File: config.mk
export PLATFORM = asap7
export DESIGN_NAME = serial_word_comparator
export DESIGN_NICKNAME = d
export VERILOG_FILES = /design/src/rtl/comparator_pkg.sv /design/src/rtl/bit_pair_decider.sv /design/src/rtl/serial_word_comparator.sv
export SDC_FILE = /design/constraint.sdc
export NUM_CORES = 1
export LEC_CHECK = 0
export BUFFER_PORTS_ARGS = -buffer_cell BUFx2_ASAP7_75t_R
export CAP_MARGIN = 20
export CORE_MARGIN = 1
export CORE_UTILIZATION = 55
export CORNER = TC
export CTS_BUF_LIST = BUFx2_ASAP7_75t_R BUFx4_ASAP7_75t_R BUFx8_ASAP7_75t_R
export DETAILED_ROUTE_END_ITERATION = 8
export HOLD_SLACK_MARGIN = 3.0
export PLACE_DENSITY = 0.82
export SLEW_MARGIN = 10
export SYNTH_ARGS = -nofsm -noshare
export SYNTH_HDL_FRONTEND = slang
export SYNTH_HIERARCHICAL = 1
export SYNTH_MINIMUM_KEEP_SIZE = 0
export SYNTH_SLANG_ARGS = --single-unit
File: constraint.sdc
# times in ps, capacitances in fF
create_clock -name clk -period 760 [get_ports clk]
set_clock_uncertainty 15 [all_clocks]
set_input_delay 190 -clock clk [delete_from_list [all_inputs] [get_ports clk]]
set_output_delay 190 -clock clk [all_outputs]
set_load 0.5 [all_outputs]
File: src/rtl/comparator_pkg.sv
// Types and {y,z} encodings shared by the serial comparator and the downstream system stage.
package comparator_pkg;

    typedef enum logic [1:0] {
        IDLE    = 2'd0,
        COMPARE = 2'd1,
        DONE    = 2'd2
    } state_t;

    localparam logic [1:0] YZ_IDLE = 2'b00;
    localparam logic [1:0] YZ_EQ   = 2'b01;
    localparam logic [1:0] YZ_AGT  = 2'b10;
    localparam logic [1:0] YZ_BGT  = 2'b11;

    // Both "greater" codes have y set, so y alone marks a settled comparison.
    function automatic logic isResolved(input logic [1:0] yz);
        return yz[1];
    endfunction

endpackage

File: src/rtl/bit_pair_decider.sv
// Combinational step of the MSB-first comparison: folds one a/b bit pair into the running {y,z}.
module bit_pair_decider
    import comparator_pkg::*;
(
    input  logic [1:0] curYz,
    input  logic       bitA,
    input  logic       bitB,
    output logic [1:0] nextYz_c,
    output logic       resolved_c
);

    // A settled verdict is sticky; otherwise the first differing pair decides.
    always_comb begin
        nextYz_c = curYz;
        if (!isResolved(curYz)) begin
            if (bitA && !bitB) begin
                nextYz_c = YZ_AGT;
            end else if (!bitA && bitB) begin
                nextYz_c = YZ_BGT;
            end else begin
                nextYz_c = YZ_EQ;
            end
        end
    end

    assign resolved_c = isResolved(nextYz_c);

endmodule

File: src/rtl/serial_word_comparator.sv
// Serial MSB-first magnitude comparator: latches A/B on start, walks one bit per clock,
// and publishes the running {y,z} code plus the bit pair under examination.
module serial_word_comparator
    import comparator_pkg::*;
#(
    parameter int unsigned WIDTH      = 3,
    parameter bit          EARLY_STOP = 1'b1,
    localparam int unsigned IDX_W     = (WIDTH > 1) ? $clog2(WIDTH) : 1
) (
    input  logic             clk,
    input  logic             rst,
    input  logic             start,
    input  logic [WIDTH-1:0] a_in,
    input  logic [WIDTH-1:0] b_in,
    output logic             busy,
    output logic             done,
    output logic             y,
    output logic             z,
    output logic             cur_a,
    output logic             cur_b,
    output logic [IDX_W-1:0] bit_idx,
    output logic             eq,
    output logic             a_gt_b,
    output logic             b_gt_a
);

    state_t            state;
    state_t            nextState;
    logic [WIDTH-1:0]  shadowA;
    logic [WIDTH-1:0]  shadowB;
    logic [IDX_W-1:0]  bitIdx;
    logic [1:0]        yzReg;
    logic [1:0]        decYz;
    logic              decResolved;
    logic              lastBit;
    logic              loadJob;
    logic              stepBit;
    logic              finish;

    // Shadow bits indexed by registered state, so they hold after the walk ends.
    assign cur_a   = shadowA[bitIdx];
    assign cur_b   = shadowB[bitIdx];
    assign bit_idx = bitIdx;
    assign y       = yzReg[1];
    assign z       = yzReg[0];
    assign lastBit = (bitIdx == '0);

    bit_pair_decider uDecider (
        .curYz      (yzReg),
        .bitA       (cur_a),
        .bitB       (cur_b),
        .nextYz_c   (decYz),
        .resolved_c (decResolved)
    );

    always_ff @(posedge clk) begin
        if (rst) begin
            state <= IDLE;
        end else begin
            state <= nextState;
        end
    end

    always_comb begin
        nextState = state;
        case (state)
            IDLE:    if (start) nextState = COMPARE;
            COMPARE: if (lastBit || (EARLY_STOP && decResolved)) nextState = DONE;
            DONE:    nextState = IDLE;
            default: nextState = IDLE;
        endcase
    end

    always_comb begin
        loadJob = 1'b0;
        stepBit = 1'b0;
        finish  = 1'b0;
        case (state)
            IDLE:    loadJob = start;
            COMPARE: begin
                stepBit = 1'b1;
                finish  = (nextState == DONE);
            end
            default: ;
        endcase
    end

    // Datapath and registered status; results only change on load or completion.
    always_ff @(posedge clk) begin
        if (rst) begin
            shadowA <= '0;
            shadowB <= '0;
            bitIdx  <= '0;
            yzReg   <= YZ_IDLE;
            busy    <= 1'b0;
            done    <= 1'b0;
            eq      <= 1'b0;
            a_gt_b  <= 1'b0;
            b_gt_a  <= 1'b0;
        end else begin
            busy <= (nextState == COMPARE);
            done <= (nextState == DONE);
            if (loadJob) begin
                shadowA <= a_in;
                shadowB <= b_in;
                bitIdx  <= IDX_W'(WIDTH - 1);
                yzReg   <= YZ_EQ;
                eq      <= 1'b0;
                a_gt_b  <= 1'b0;
                b_gt_a  <= 1'b0;
            end
            if (stepBit) begin
                yzReg <= decYz;
                if (finish) begin
                    eq     <= (decYz == YZ_EQ);
                    a_gt_b <= (decYz == YZ_AGT);
                    b_gt_a <= (decYz == YZ_BGT);
                end else begin
                    bitIdx <= bitIdx - IDX_W'(1);
                end
            end
        end
    end

endmodule

* Word-level counts from Yosys, hierarchy flattened
Cells that the tools add are included.
** Storage, ports and cells
- Input bits :: 9
- Register bits :: 17
** Operators by class
- Add/sub/neg operators :: 1
- Equal/unequal tests :: 6
- Multiplexer cells :: 27
- Reduce and logical (&&, ||, !) cells :: 8
- $lt $le $gt $ge :: 1
** Operators by type and width (count)
- 2-bit 2-to-1 mux :: 10
- 1-bit 2-to-1 mux :: 14
- 2-bit by 1-bit == test with 1-bit output, second input constant :: 3
- 2-bit == test, second input constant :: 3
- 1-bit binary-select mux with 2-bit select :: 2
- 2-bit logical NOT :: 2
- 2-bit one-hot mux with 2 select lines :: 1
- 2-bit by 3-bit < comparator with 1-bit output, second input constant :: 1
- 1-bit logical AND :: 2
- 1-bit logical NOT :: 2
- 2-bit nonzero test :: 1
- 2-bit by 1-bit subtractor with 2-bit output, second input constant :: 1
- 1-bit logical OR :: 1

* Logic depth before layout (Yosys ltp)
Gate-level depths: netlist (run 1).
- Word-level depth :: 14
- Mapped depth :: 10
- Gate-level depth less buffers :: 9

* Modules after synthesis
The synthesis (run 1) kept the hierarchy.
** By module, submodules not included
- serial_word_comparator :: cells each 80, seq. area each 4.374 sq um, instances 1, area each 10.191 sq um
- bit_pair_decider :: cells each 7, seq. area each 0.000 sq um, instances 1, area each 0.598 sq um

* Least setup slack after synthesis (run 1)
OpenSTA, ideal clock, no wires.
- Path kind :: register to register
- From :: register bitIdx[1], in the netlist bit_idx[1]
- To :: register a_gt_b
- Buffers on the path :: 1
- Library setup time :: 20.6 ps
- Stages on the path, launching flop included :: 11
- Setup slack :: 421.7 ps
- Arrival time :: 302.7 ps
- Required time :: 724.4 ps
- Cells stage by stage :: DFFHQNx1 INVx1 OR3x1 OAI21x1 XNOR2x2 NAND2x1 BUFx2 INVx1 OR3x1 OR4x1 NAND2x1
** Between the ends
- Elaborated cells on any way between the ends :: 20
** RTL lines
- from (decl) :: RTL line serial_word_comparator.sv:31 : logic [IDX_W-1:0] bitIdx;
- from (signal assigned) :: RTL line serial_word_comparator.sv:106 : bitIdx <= IDX_W'(WIDTH - 1);
- from (signal assigned) :: RTL line serial_word_comparator.sv:119 : bitIdx <= bitIdx - IDX_W'(1);
- 1-bit binary-select mux with 2-bit select (*) :: RTL line serial_word_comparator.sv:42 : assign cur_b = shadowB[bitIdx];
- 1-bit 2-to-1 mux (not written as such) (*) :: RTL line serial_word_comparator.sv:42
- via cur_b :: RTL line serial_word_comparator.sv:20 : output logic cur_b,
- 1-bit logical AND / 1-bit logical NOT (equally long branches) :: RTL line bit_pair_decider.sv:18, bit_pair_decider.sv:16
- 2-bit 2-to-1 mux / 1-bit logical AND (equally long branches) :: RTL line bit_pair_decider.sv:18, bit_pair_decider.sv:16
- 2-bit 2-to-1 mux (*) :: RTL line bit_pair_decider.sv:16 : if (bitA && !bitB) begin
- 2-bit 2-to-1 mux (*) :: RTL line bit_pair_decider.sv:15 : if (!isResolved(curYz)) begin
- via decResolved :: RTL line serial_word_comparator.sv:34 : logic decResolved;
- 1-bit logical OR :: RTL line serial_word_comparator.sv:68 : COMPARE: if (lastBit || (EARLY_STOP && decResolved)) nextState = DONE;
- 2-bit 2-to-1 mux :: RTL line serial_word_comparator.sv:68
- 2-bit one-hot mux with 2 select lines :: RTL line serial_word_comparator.sv:66 : case (state)
- 2-bit == test :: RTL line serial_word_comparator.sv:82 : finish = (nextState == DONE);
- 1-bit 2-to-1 mux :: RTL line serial_word_comparator.sv:78 : case (state)
- 1-bit 2-to-1 mux (*) :: RTL line serial_word_comparator.sv:114 : if (finish) begin
- 1-bit 2-to-1 mux (*) :: RTL line serial_word_comparator.sv:112 : if (stepBit) begin
- to (signal assigned) :: RTL line serial_word_comparator.sv:116 : a_gt_b <= (decYz == YZ_AGT);
- to (decl) :: RTL line serial_word_comparator.sv:23 : output logic a_gt_b,
The timed path passes the listed nets; every way through them passes the cells marked *. The select of a mux whose other input is x is not followed.
A chain may end at the register's enable or synchronous reset.

* Worst setup path in the final report (run 1)
- From :: register bitIdx[1], in the netlist bit_idx[1]
- To :: output cur_b
** Between the ends
- Word-level cells in the longest chain between the ends :: 2
** Ends and longest elaborated chain (RTL line)
- 1-bit binary-select mux with 2-bit select :: serial_word_comparator.sv:42
- 1-bit 2-to-1 mux (not written as such) :: serial_word_comparator.sv:42
- to (decl) :: serial_word_comparator.sv:20
No other way between the ends. The select of a mux whose other input is x is not followed.

==> results.yml, run 1 <==
cells_and_area:
  fin_nets: 116
  area.growth.synth_to_final_pct: 20.0
  final_cells: 138
  multi_input_area_um2: 5.18
  final_area_um2: 12.9
  n_fill_cell: 114
  regArea_um2: 4.37
  diodes: 0
  final_layout_size_suffix_gt1_share_pct: 36.8
clocking:
  clk_latency_ps: 44
  cts_resized: 0
  numCtsBuffers: 3
  cts_root_buffer: "BUFx2"
  clkSinkCount: 15
  clockBufferDepth: 2
  cts_tree: "built"
  hold_buffers: 0
  clk_pin_slew_ps: 28
  h-tree-depth: 1
  post-cts-setup-buffers: 0
floorplan:
  die-area_um2: 41.3
  die_width_um: 6.43
  ios: 20
  fp.dieH_um: 6.43
  core_area_um2: 18.9
  initial_core_util_pct: 57.1
  num_rows: 16
yosys:
  syn_nets: 96
  avgSynthCellArea_um2: 0.124
  postSynthCellCount: 87
  netlist_area_um2: 10.8
  ys.warnings.count: 33
  ys_seq_area_share_pct: 40.5
  synth.distinct_cells: 19
  synth_seq_cells: 15
power_and_ir_drop:
  clkPwrFrac_pct: 21.9
  swShare_pct: 30.9
  p_leak_nw: 10.4
  pwr-share-comb_pct: 27.9
  switchingPower_mw: 0.0171
  p_int_mw: 0.0382
  peakVddDrop_mv: 1.52
  power.density_nw_per_um2: 4270
  seqPwrFrac_pct: 50.2
drt:
  drt_iter0_markers: 11
  route.m3.wl_um: 81
  first_pass_iters: 2
  drt_wl_total_um: 176
  routed-wl-m4_um: 14
  viasPerCell: 5.69
  post_drt_wl_per_cell_um: 1.28
  antenna_left: 0
  wl_m2_um: 67
  drc_errors: 0
  vias: 785
timing:
  maxSlewViolCount: 0
  setup_viol: 0
  grt_setup_unrepaired: "no"
  finalHoldViolations: 0
  slew_headroom_pct: 79.9
  max_freq_ghz: 2.39
  setup-tns-final_ps: 0
  worst_pin_slew_ps: 64.4
  timing.final.crit_share_pct: 55.0
  min_period_ps: 418
critical_path:
  critPathLaunchType: "flip-flop"
  critPathLaunch: "bit_idx[1]$_SDFF_PP0_"
  arrival_ps: 213
  critPathCaptureType: "output pin"
  cp.required_ps: 555
  critPathKind: "reg2out"
  worstPathMaxFanout: 5
  timing.rr.start: "bit_idx[1]$_SDFF_PP0_"
global_routing:
  grt_pass1_wl_um: 314
  gr-usage-all-layers_pct: 5.85
  overflow: 0
  grt_pass1_vias: 772
  grt_start_max_net_pins: 14
place:
  port_buffers: 19
  placed_area_um2: 12.7
  gp_congestion: 0.489
  dp_hpwl_um: 145
  place_inst: 134
run:
  maxCapViolations: 0
outcome:
  outcome: "completed"
min_path:
  min-delay-start: "a_gt_b$_SDFF_PP0_"
  hold_class: "reg2reg"
[layout by cell type (no fill, tap or decap)]
master    instances
OR3x1             6
OR3x2             1
AO221x1           2
INVx2             1
XNOR2x2           1
AO21x1            3
DFFHQNx1         15
NOR3x1            1
OA21x2            2
INVx1            15
INVx3             2
AOI21x1           3
AND2x2            4
OA211x2           6
BUFx2            22
OAI21x1           2
NAND2x1          12
AND3x1            2
OR4x1             6
[registers in the layout, indices dropped and copies added, names as in the netlist]
register,flops
b_gt_a,1
busy,1
a_gt_b,1
yzReg,2
shadowB,3
state,1
eq,1
bit_idx,2
shadowA,3
[worst max-delay path, stage by stage, from the launching register on]
cell and delay [ps]:
DFFHQNx1 69, INVx1 26, OR3x1 36, OAI21x1 13
BUFx2 24
[kinds of logic (layout without fill, tap and decap cells)]
logic type,Yosys count,count (layout),share of synthesized area (%)
simple gates,32,32,27.6
buf+inv,21,40,11.5
compound gates,18,18,18.9
flops,15,15,40.5
xor+xnor,1,1,1.49
[final cells by class]
cell class	instances	share of cell area, %
multi-input combinational	51	40.0
sequential	15	33.8
timing repair buffer	19	10.7
tap	32	7.21
inverter	17	6.19
clock buffer	3	1.69
clock inverter	1	0.450
[metal layers]
layer	global-route usage [%]	vias to the layer above	share of wire (%)
M2	12.6	393	38
M1	-	327	-
M6	0	0	0
M5	3.21	0	7.4
M7	0	-	0
M4	2.32	17	8.0
M3	10.6	48	46
[final timing paths]
path / endpoint / slack [ps] / depth (start not counted)
max reg2reg: a_gt_b$_SDFF_PP0_ / 413 / 9
min reg2reg: a_gt_b$_SDFF_PP0_ / 47 / 2
max: cur_b / 342 / 4
min: a_gt_b$_SDFF_PP0_ / 47 / 2
[cells in the mapped netlist (all sizes together)]
master	instances	area, µm²
INV	17	0.802
DFFHQN	15	4.37
NAND2	12	1.05
OR3	7	0.627
OA211	6	0.700
OR4	6	0.612
AND2	4	0.350
BUF	4	0.437
AO21	3	0.262
AOI21	3	0.350
AND3	2	0.175
AO221	2	0.292
OA21	2	0.204
OAI21	2	0.233
NOR3	1	0.160
XNOR2	1	0.160
[per-stage QoR]
step	utilization (%)	worst slack [ps]	hold WS, ps	power, mW
detailed placement	67.1	395	48.0	0.0442
global route	68.5	333	49.6	0.0574
global placement	67.1	399	46.8	0.0440
floorplan	-	422	45.4	0.0418
CTS	68.5	342	47.2	0.0556
finish	68.5	342	46.8	0.0553
[power by group through the flow]
stage                     sequential, mW  clock (mW)  combinational, mW
final                             0.0278      0.0121             0.0154
after global routing              0.0279      0.0131             0.0164
after CTS                         0.0278      0.0123             0.0155
after detailed placement          0.0288           0             0.0154
after global placement            0.0287           0             0.0152
after floorplan                   0.0285           0             0.0133
No activity file was read; power rests on OpenSTA's default activity.
==> run 2: changes to the inputs <==
Settings changed: ABC_AREA from default to 1, CORE_UTILIZATION 55 to 51, PLACE_DENSITY 0.82 to 0.79.
Clock period 760 ps to 380 ps, I/O delays scaled along.
==> results.yml, run 2 <==
timing:
  maxSlewViolCount: 0
  timing.final.crit_share_pct: 94.8
  slew_headroom_pct: 60.7
  setup_viol: 0
  worst_pin_slew_ps: 126
  min_period_ps: 360
  max_freq_ghz: 2.78
  finalHoldViolations: 0
  grt_setup_unrepaired: "no"
  setup-tns-final_ps: 0
floorplan:
  die_width_um: 6.98
  ios: 20
  core_area_um2: 23.9
  die-area_um2: 48.7
  initial_core_util_pct: 53.0
  num_rows: 18
  fp.dieH_um: 6.98
clocking:
  clk_latency_ps: 43
  hold_buffers: 0
  clockBufferDepth: 2
  numCtsBuffers: 3
  cts_tree: "built"
  clk_pin_slew_ps: 29
  cts_root_buffer: "BUFx2"
  h-tree-depth: 1
  clkSinkCount: 15
  post-cts-setup-buffers: 0
  cts_resized: 0
critical_path:
  critPathCaptureType: "output pin"
  worstPathMaxFanout: 7
  critPathLaunch: "bit_idx[0]$_SDFF_PP0_"
  slowest_stage: "DFFHQNx1"
  critPathLaunchType: "flip-flop"
  cp.required_ps: 270
  timing.rr.start: "bit_idx[0]$_SDFF_PP0_"
  critPathKind: "reg2out"
  arrival_ps: 250
  slowest_delay_ps: 82
  path_cells: "INVx1 -> OR3x1 -> NAND2x1 -> BUFx2"
global_routing:
  grt_pass1_vias: 846
  overflow: 0
  grt_pass1_wl_um: 330
  grt_start_max_net_pins: 16
  gr-usage-all-layers_pct: 5.16
cells_and_area:
  diodes: 0
  fin_nets: 125
  final_cells: 151
  n_fill_cell: 139
  most-common-layout-cells: "22 x BUFx2, 17 x AOI21x1, 15 x DFFHQNx1"
  largestRegisters: "shadowA (3), shadowB (3)"
  final_layout_size_suffix_gt1_share_pct: 36.5
  final_common_cell: "BUFx2"
  area.growth.synth_to_final_pct: 16.6
  final_area_um2: 14.8
drt:
  post_drt_wl_per_cell_um: 1.20
  drc_errors: 0
  drt_wl_total_um: 181
  viasPerCell: 5.36
  vias: 809
  antenna_left: 0
  first_pass_iters: 2
  drt_iter0_markers: 7
place:
  placed_area_um2: 14.5
  gp_congestion: 0.487
  port_buffers: 19
  place_inst: 147
  dp_hpwl_um: 152
yosys:
  syn_nets: 105
  avgSynthCellArea_um2: 0.132
  yosysTopAreaCell: "DFFHQNx1"
  synthFlopType: "DFFHQNx1"
  ys_seq_area_share_pct: 34.6
  postSynthCellCount: 96
  netlist_area_um2: 12.7
  yosys-top-cells-count: "17 x AOI21x1, 15 x DFFHQNx1, 10 x NAND2x1, 10 x OAI21x1, 8 x INVx1"
  synth.distinct_cells: 22
  yosysTopAreaCellShare_pct: 34.6
  synth_area_leaders: "DFFHQNx1 35%, AOI21x1 16%, OAI21x1 9.2%"
  ys.warnings.count: 33
  synth_seq_cells: 15
  yosysMostFrequentCell: "AOI21x1"
  async_reset_ff_share_pct: 0
min_path:
  hold_class: "reg2reg"
  min-delay-start: "shadowB[1]$_SDFFE_PP0P_"
power_and_ir_drop:
  p_leak_nw: 11.9
  peakVddDrop_mv: 2.49
  power.density_nw_per_um2: 7940
run:
  maxCapViolations: 0
outcome:
  outcome: "completed"
run 2: cell count changes in the layout (fill, tap and decap cells not counted), sizes merged, moves of 5 or more:
cell,before,now
NOR2,0,5
OR4,6,0
OR3,7,2
OA211,6,0
AOI21,3,17
OAI21,2,10
run 2: stage by stage:
stage | util (%) | hold slack [ps] | setup WS, ps | power [mW]
5_1_grt | 61.8 | 39.3 | 6.86 | 0.121
2_1_floorplan | - | 35.5 | 60.9 | 0.0905
6_report | 61.8 | 36.5 | 19.6 | 0.117
4_1_cts | 61.8 | 37.0 | 18.1 | 0.118
3_5_place_dp | 60.6 | 37.8 | 30.0 | 0.0955
3_3_place_gp | 60.6 | 36.8 | 32.1 | 0.0951
run 2: worst paths after layout:
| check | to | slack, ps | cells past startpoint |
|---|---|---|---|
| worst max-delay path | cur_b | 20 | 4 |
| worst min-delay path | shadowB[1]$_SDFFE_PP0P_ | 37 | 1 |
| worst max register to register | b_gt_a$_SDFF_PP0_ | 28 | 11 |
| worst min register to register | shadowB[1]$_SDFFE_PP0P_ | 37 | 1 |
run 2: kinds of logic after synthesis:
kind of cell,count (synthesis),share of synthesized area [%]
AO/OA/AOI/OAI,34,30.8
XOR/XNOR,1,1.27
buffers and inverters,20,12.1
flip-flops,15,34.6
AND/OR/NAND/NOR,26,21.3
run 2: worst max-delay path, delay by kind of cell (launching register included):
family                 cells  cell delay (ps)
flip-flops                 1               82
buffers and inverters      2               59
AND/OR/NAND/NOR            2               65
run 2: final cells by class:
cell class              instances  area [µm²]  area share (%)
inverters                      15       0.831            5.63
clock buffers                   3       0.219            1.48
clock inverters                 1      0.0583           0.395
multi-input cells              61        6.75            45.8
repair buffers                 20        1.47            9.98
flip-flops and latches         15        4.37            29.6
well taps                      36        1.05            7.11
run 2: per-layer routing:
layer | up-vias | routed length, µm | GRT usage, %
M1 | 344 | - | -
M2 | 410 | 71 | 10.9
M3 | 39 | 85 | 9.57
M4 | 16 | 14 | 2.47
M5 | 0 | 10 | 2.43
M6 | 0 | 0 | 0
M7 | - | 0 | 0
run 2: power breakdown:
group | leakage [nW] | total (mW) | switching (mW) | internal [mW]
logic | 8.24 | 0.0371 | 0.0220 | 0.0150
clock network | 0.256 | 0.0240 | 0.0152 | 0.00883
registers | 3.37 | 0.0561 | 0.00403 | 0.0520
total | 11.9 | 0.117 | 0.0412 | 0.0759
==> run 3: changes to the inputs <==
Settings changed: CTS_BUF_LIST BUFx2_ASAP7_75t_R BUFx4_ASAP7_75t_R BUFx8_ASAP7_75t_R to BUFx4_ASAP7_75t_R BUFx8_ASAP7_75t_R.
==> results.yml, run 3 (synthesized netlist as in run 2, its figures left out) <==
drt:
  drc_errors: 0
  vias: 809
  antenna_left: 0
  drt_iter0_markers: 7
  first_pass_iters: 2
  drt_wl_total_um: 181
  viasPerCell: 5.36
  post_drt_wl_per_cell_um: 1.20
global_routing:
  grt_pass1_wl_um: 330
  gr-usage-all-layers_pct: 5.16
  grt_pass1_vias: 846
  grt_start_max_net_pins: 16
  overflow: 0
timing:
  setup_viol: 0
  grt_setup_unrepaired: "no"
  setup-tns-final_ps: 0
  slew_headroom_pct: 60.7
  timing.final.crit_share_pct: 95.8
  min_period_ps: 364
  worst_pin_slew_ps: 126
  fin_ws_ps: 15.8
  max_freq_ghz: 2.75
  maxSlewViolCount: 0
  finalHoldViolations: 0
cells_and_area:
  regArea_um2: 4.37
  multi_input_area_um2: 6.75
  final_common_cell: "BUFx2"
  n_fill_cell: 137
  diodes: 0
  final_layout_size_suffix_gt1_share_pct: 36.5
  area.growth.synth_to_final_pct: 17.3
  fin_nets: 125
  largestRegisters: "shadowA (3), shadowB (3)"
  most-common-layout-cells: "19 x BUFx2, 17 x AOI21x1, 15 x DFFHQNx1"
critical_path:
  cp.required_ps: 270
  timing.rr.start: "bit_idx[0]$_SDFF_PP0_"
  worstPathMaxFanout: 7
  path_cells: "INVx1 -> OR3x1 -> NAND2x1 -> BUFx2"
  ff2ff_setup_slack_ps: 31
  crit_end: "cur_b"
  path_delay_family: "flip-flops"
  r2r_cells: 11
  slowest_stage: "DFFHQNx1"
  slowest_delay_ps: 80
  critPathLaunch: "bit_idx[0]$_SDFF_PP0_"
  cp_num_buf_inv: 2
  critPathCaptureType: "output pin"
  reg2reg_to: "b_gt_a$_SDFF_PP0_"
  arrival_ps: 254
  path_depth: 4
  critPathKind: "reg2out"
  critPathLaunchType: "flip-flop"
place:
  gp_congestion: 0.487
  dp_hpwl_um: 152
  port_buffers: 19
  pre_cts_ws_ps: 30.0
power_and_ir_drop:
  peakVddDrop_mv: 2.78
  pwr-share-comb_pct: 30.0
  switchingPower_mw: 0.0413
  power.density_nw_per_um2: 8320
  seqPwrFrac_pct: 45.6
  clkPwrFrac_pct: 24.4
  swShare_pct: 33.4
  p_int_mw: 0.0822
  p_leak_nw: 12.0
clocking:
  clk_latency_ps: 50
  numCtsBuffers: 3
  hold_buffers: 0
  cts_resized: 0
  cts_tree: "built"
  clockBufferDepth: 2
  h-tree-depth: 1
  clkSinkCount: 15
  post-cts-setup-buffers: 0
  clk_pin_slew_ps: 19
  cts_root_buffer: "BUFx4"
floorplan:
  initial_core_util_pct: 53.0
  core_area_um2: 23.9
  die_width_um: 6.98
  fp.dieH_um: 6.98
  num_rows: 18
  die-area_um2: 48.7
  ios: 20
min_path:
  hold_class: "reg2reg"
outcome:
  outcome: "completed"
run:
  maxCapViolations: 0
-- run 3: power groups by stage --
stage	sequential (mW)	clock (mW)	combinational (mW)
after CTS	0.0563	0.0306	0.0375
after global placement	0.0580	0	0.0371
final	0.0563	0.0301	0.0371
after floorplan	0.0570	0	0.0335
after global routing	0.0566	0.0318	0.0391
after detailed placement	0.0581	0	0.0374
-- run 3: final cells by class --
class | instances | area share (%)
multi-input combinational | 61 | 45.5
sequential | 15 | 29.5
timing repair buffer | 20 | 9.92
tap | 36 | 7.07
inverter | 15 | 5.60
clock buffer | 3 | 2.06
clock inverter | 1 | 0.393
-- run 3: through the flow --
step	hold slack [ps]	cells	power, mW	utilization, %	instance area (µm²)
2_1_floorplan	35.5	96	0.0905	-	12.7
3_3_place_gp	36.8	147	0.0951	60.6	14.5
3_5_place_dp	37.8	147	0.0955	60.6	14.5
4_1_cts	37.8	151	0.124	62.1	14.8
5_1_grt	40.2	151	0.128	62.1	14.8
6_report	37.4	151	0.123	62.1	14.8
-- run 3: worst min path at each step --
stage | startpoint | endpoint | slack, ps | depth (start not counted)
finish | shadowB[1]$_SDFFE_PP0P_ | shadowB[1]$_SDFFE_PP0P_ | 37 | 1
global route | shadowA[1]$_SDFFE_PP0P_ | shadowA[1]$_SDFFE_PP0P_ | 40 | 1
CTS | shadowB[1]$_SDFFE_PP0P_ | shadowB[1]$_SDFFE_PP0P_ | 38 | 1
detailed placement | shadowB[1]$_SDFFE_PP0P_ | shadowB[1]$_SDFFE_PP0P_ | 38 | 1
global placement | shadowA[1]$_SDFFE_PP0P_ | shadowA[1]$_SDFFE_PP0P_ | 37 | 1
floorplan | shadowA[0]$_SDFFE_PP0P_ | shadowA[0]$_SDFFE_PP0P_ | 36 | 1
-- run 3: routing by layer --
layer / vias to the layer above / wire, µm / global-route usage (%)
M1: 344 / - / -
M2: 410 / 71 / 10.9
M3: 39 / 85 / 9.57
M4: 16 / 14 / 2.47
M5: 0 / 10 / 2.43
M6: 0 / 0 / 0
M7: - / 0 / 0
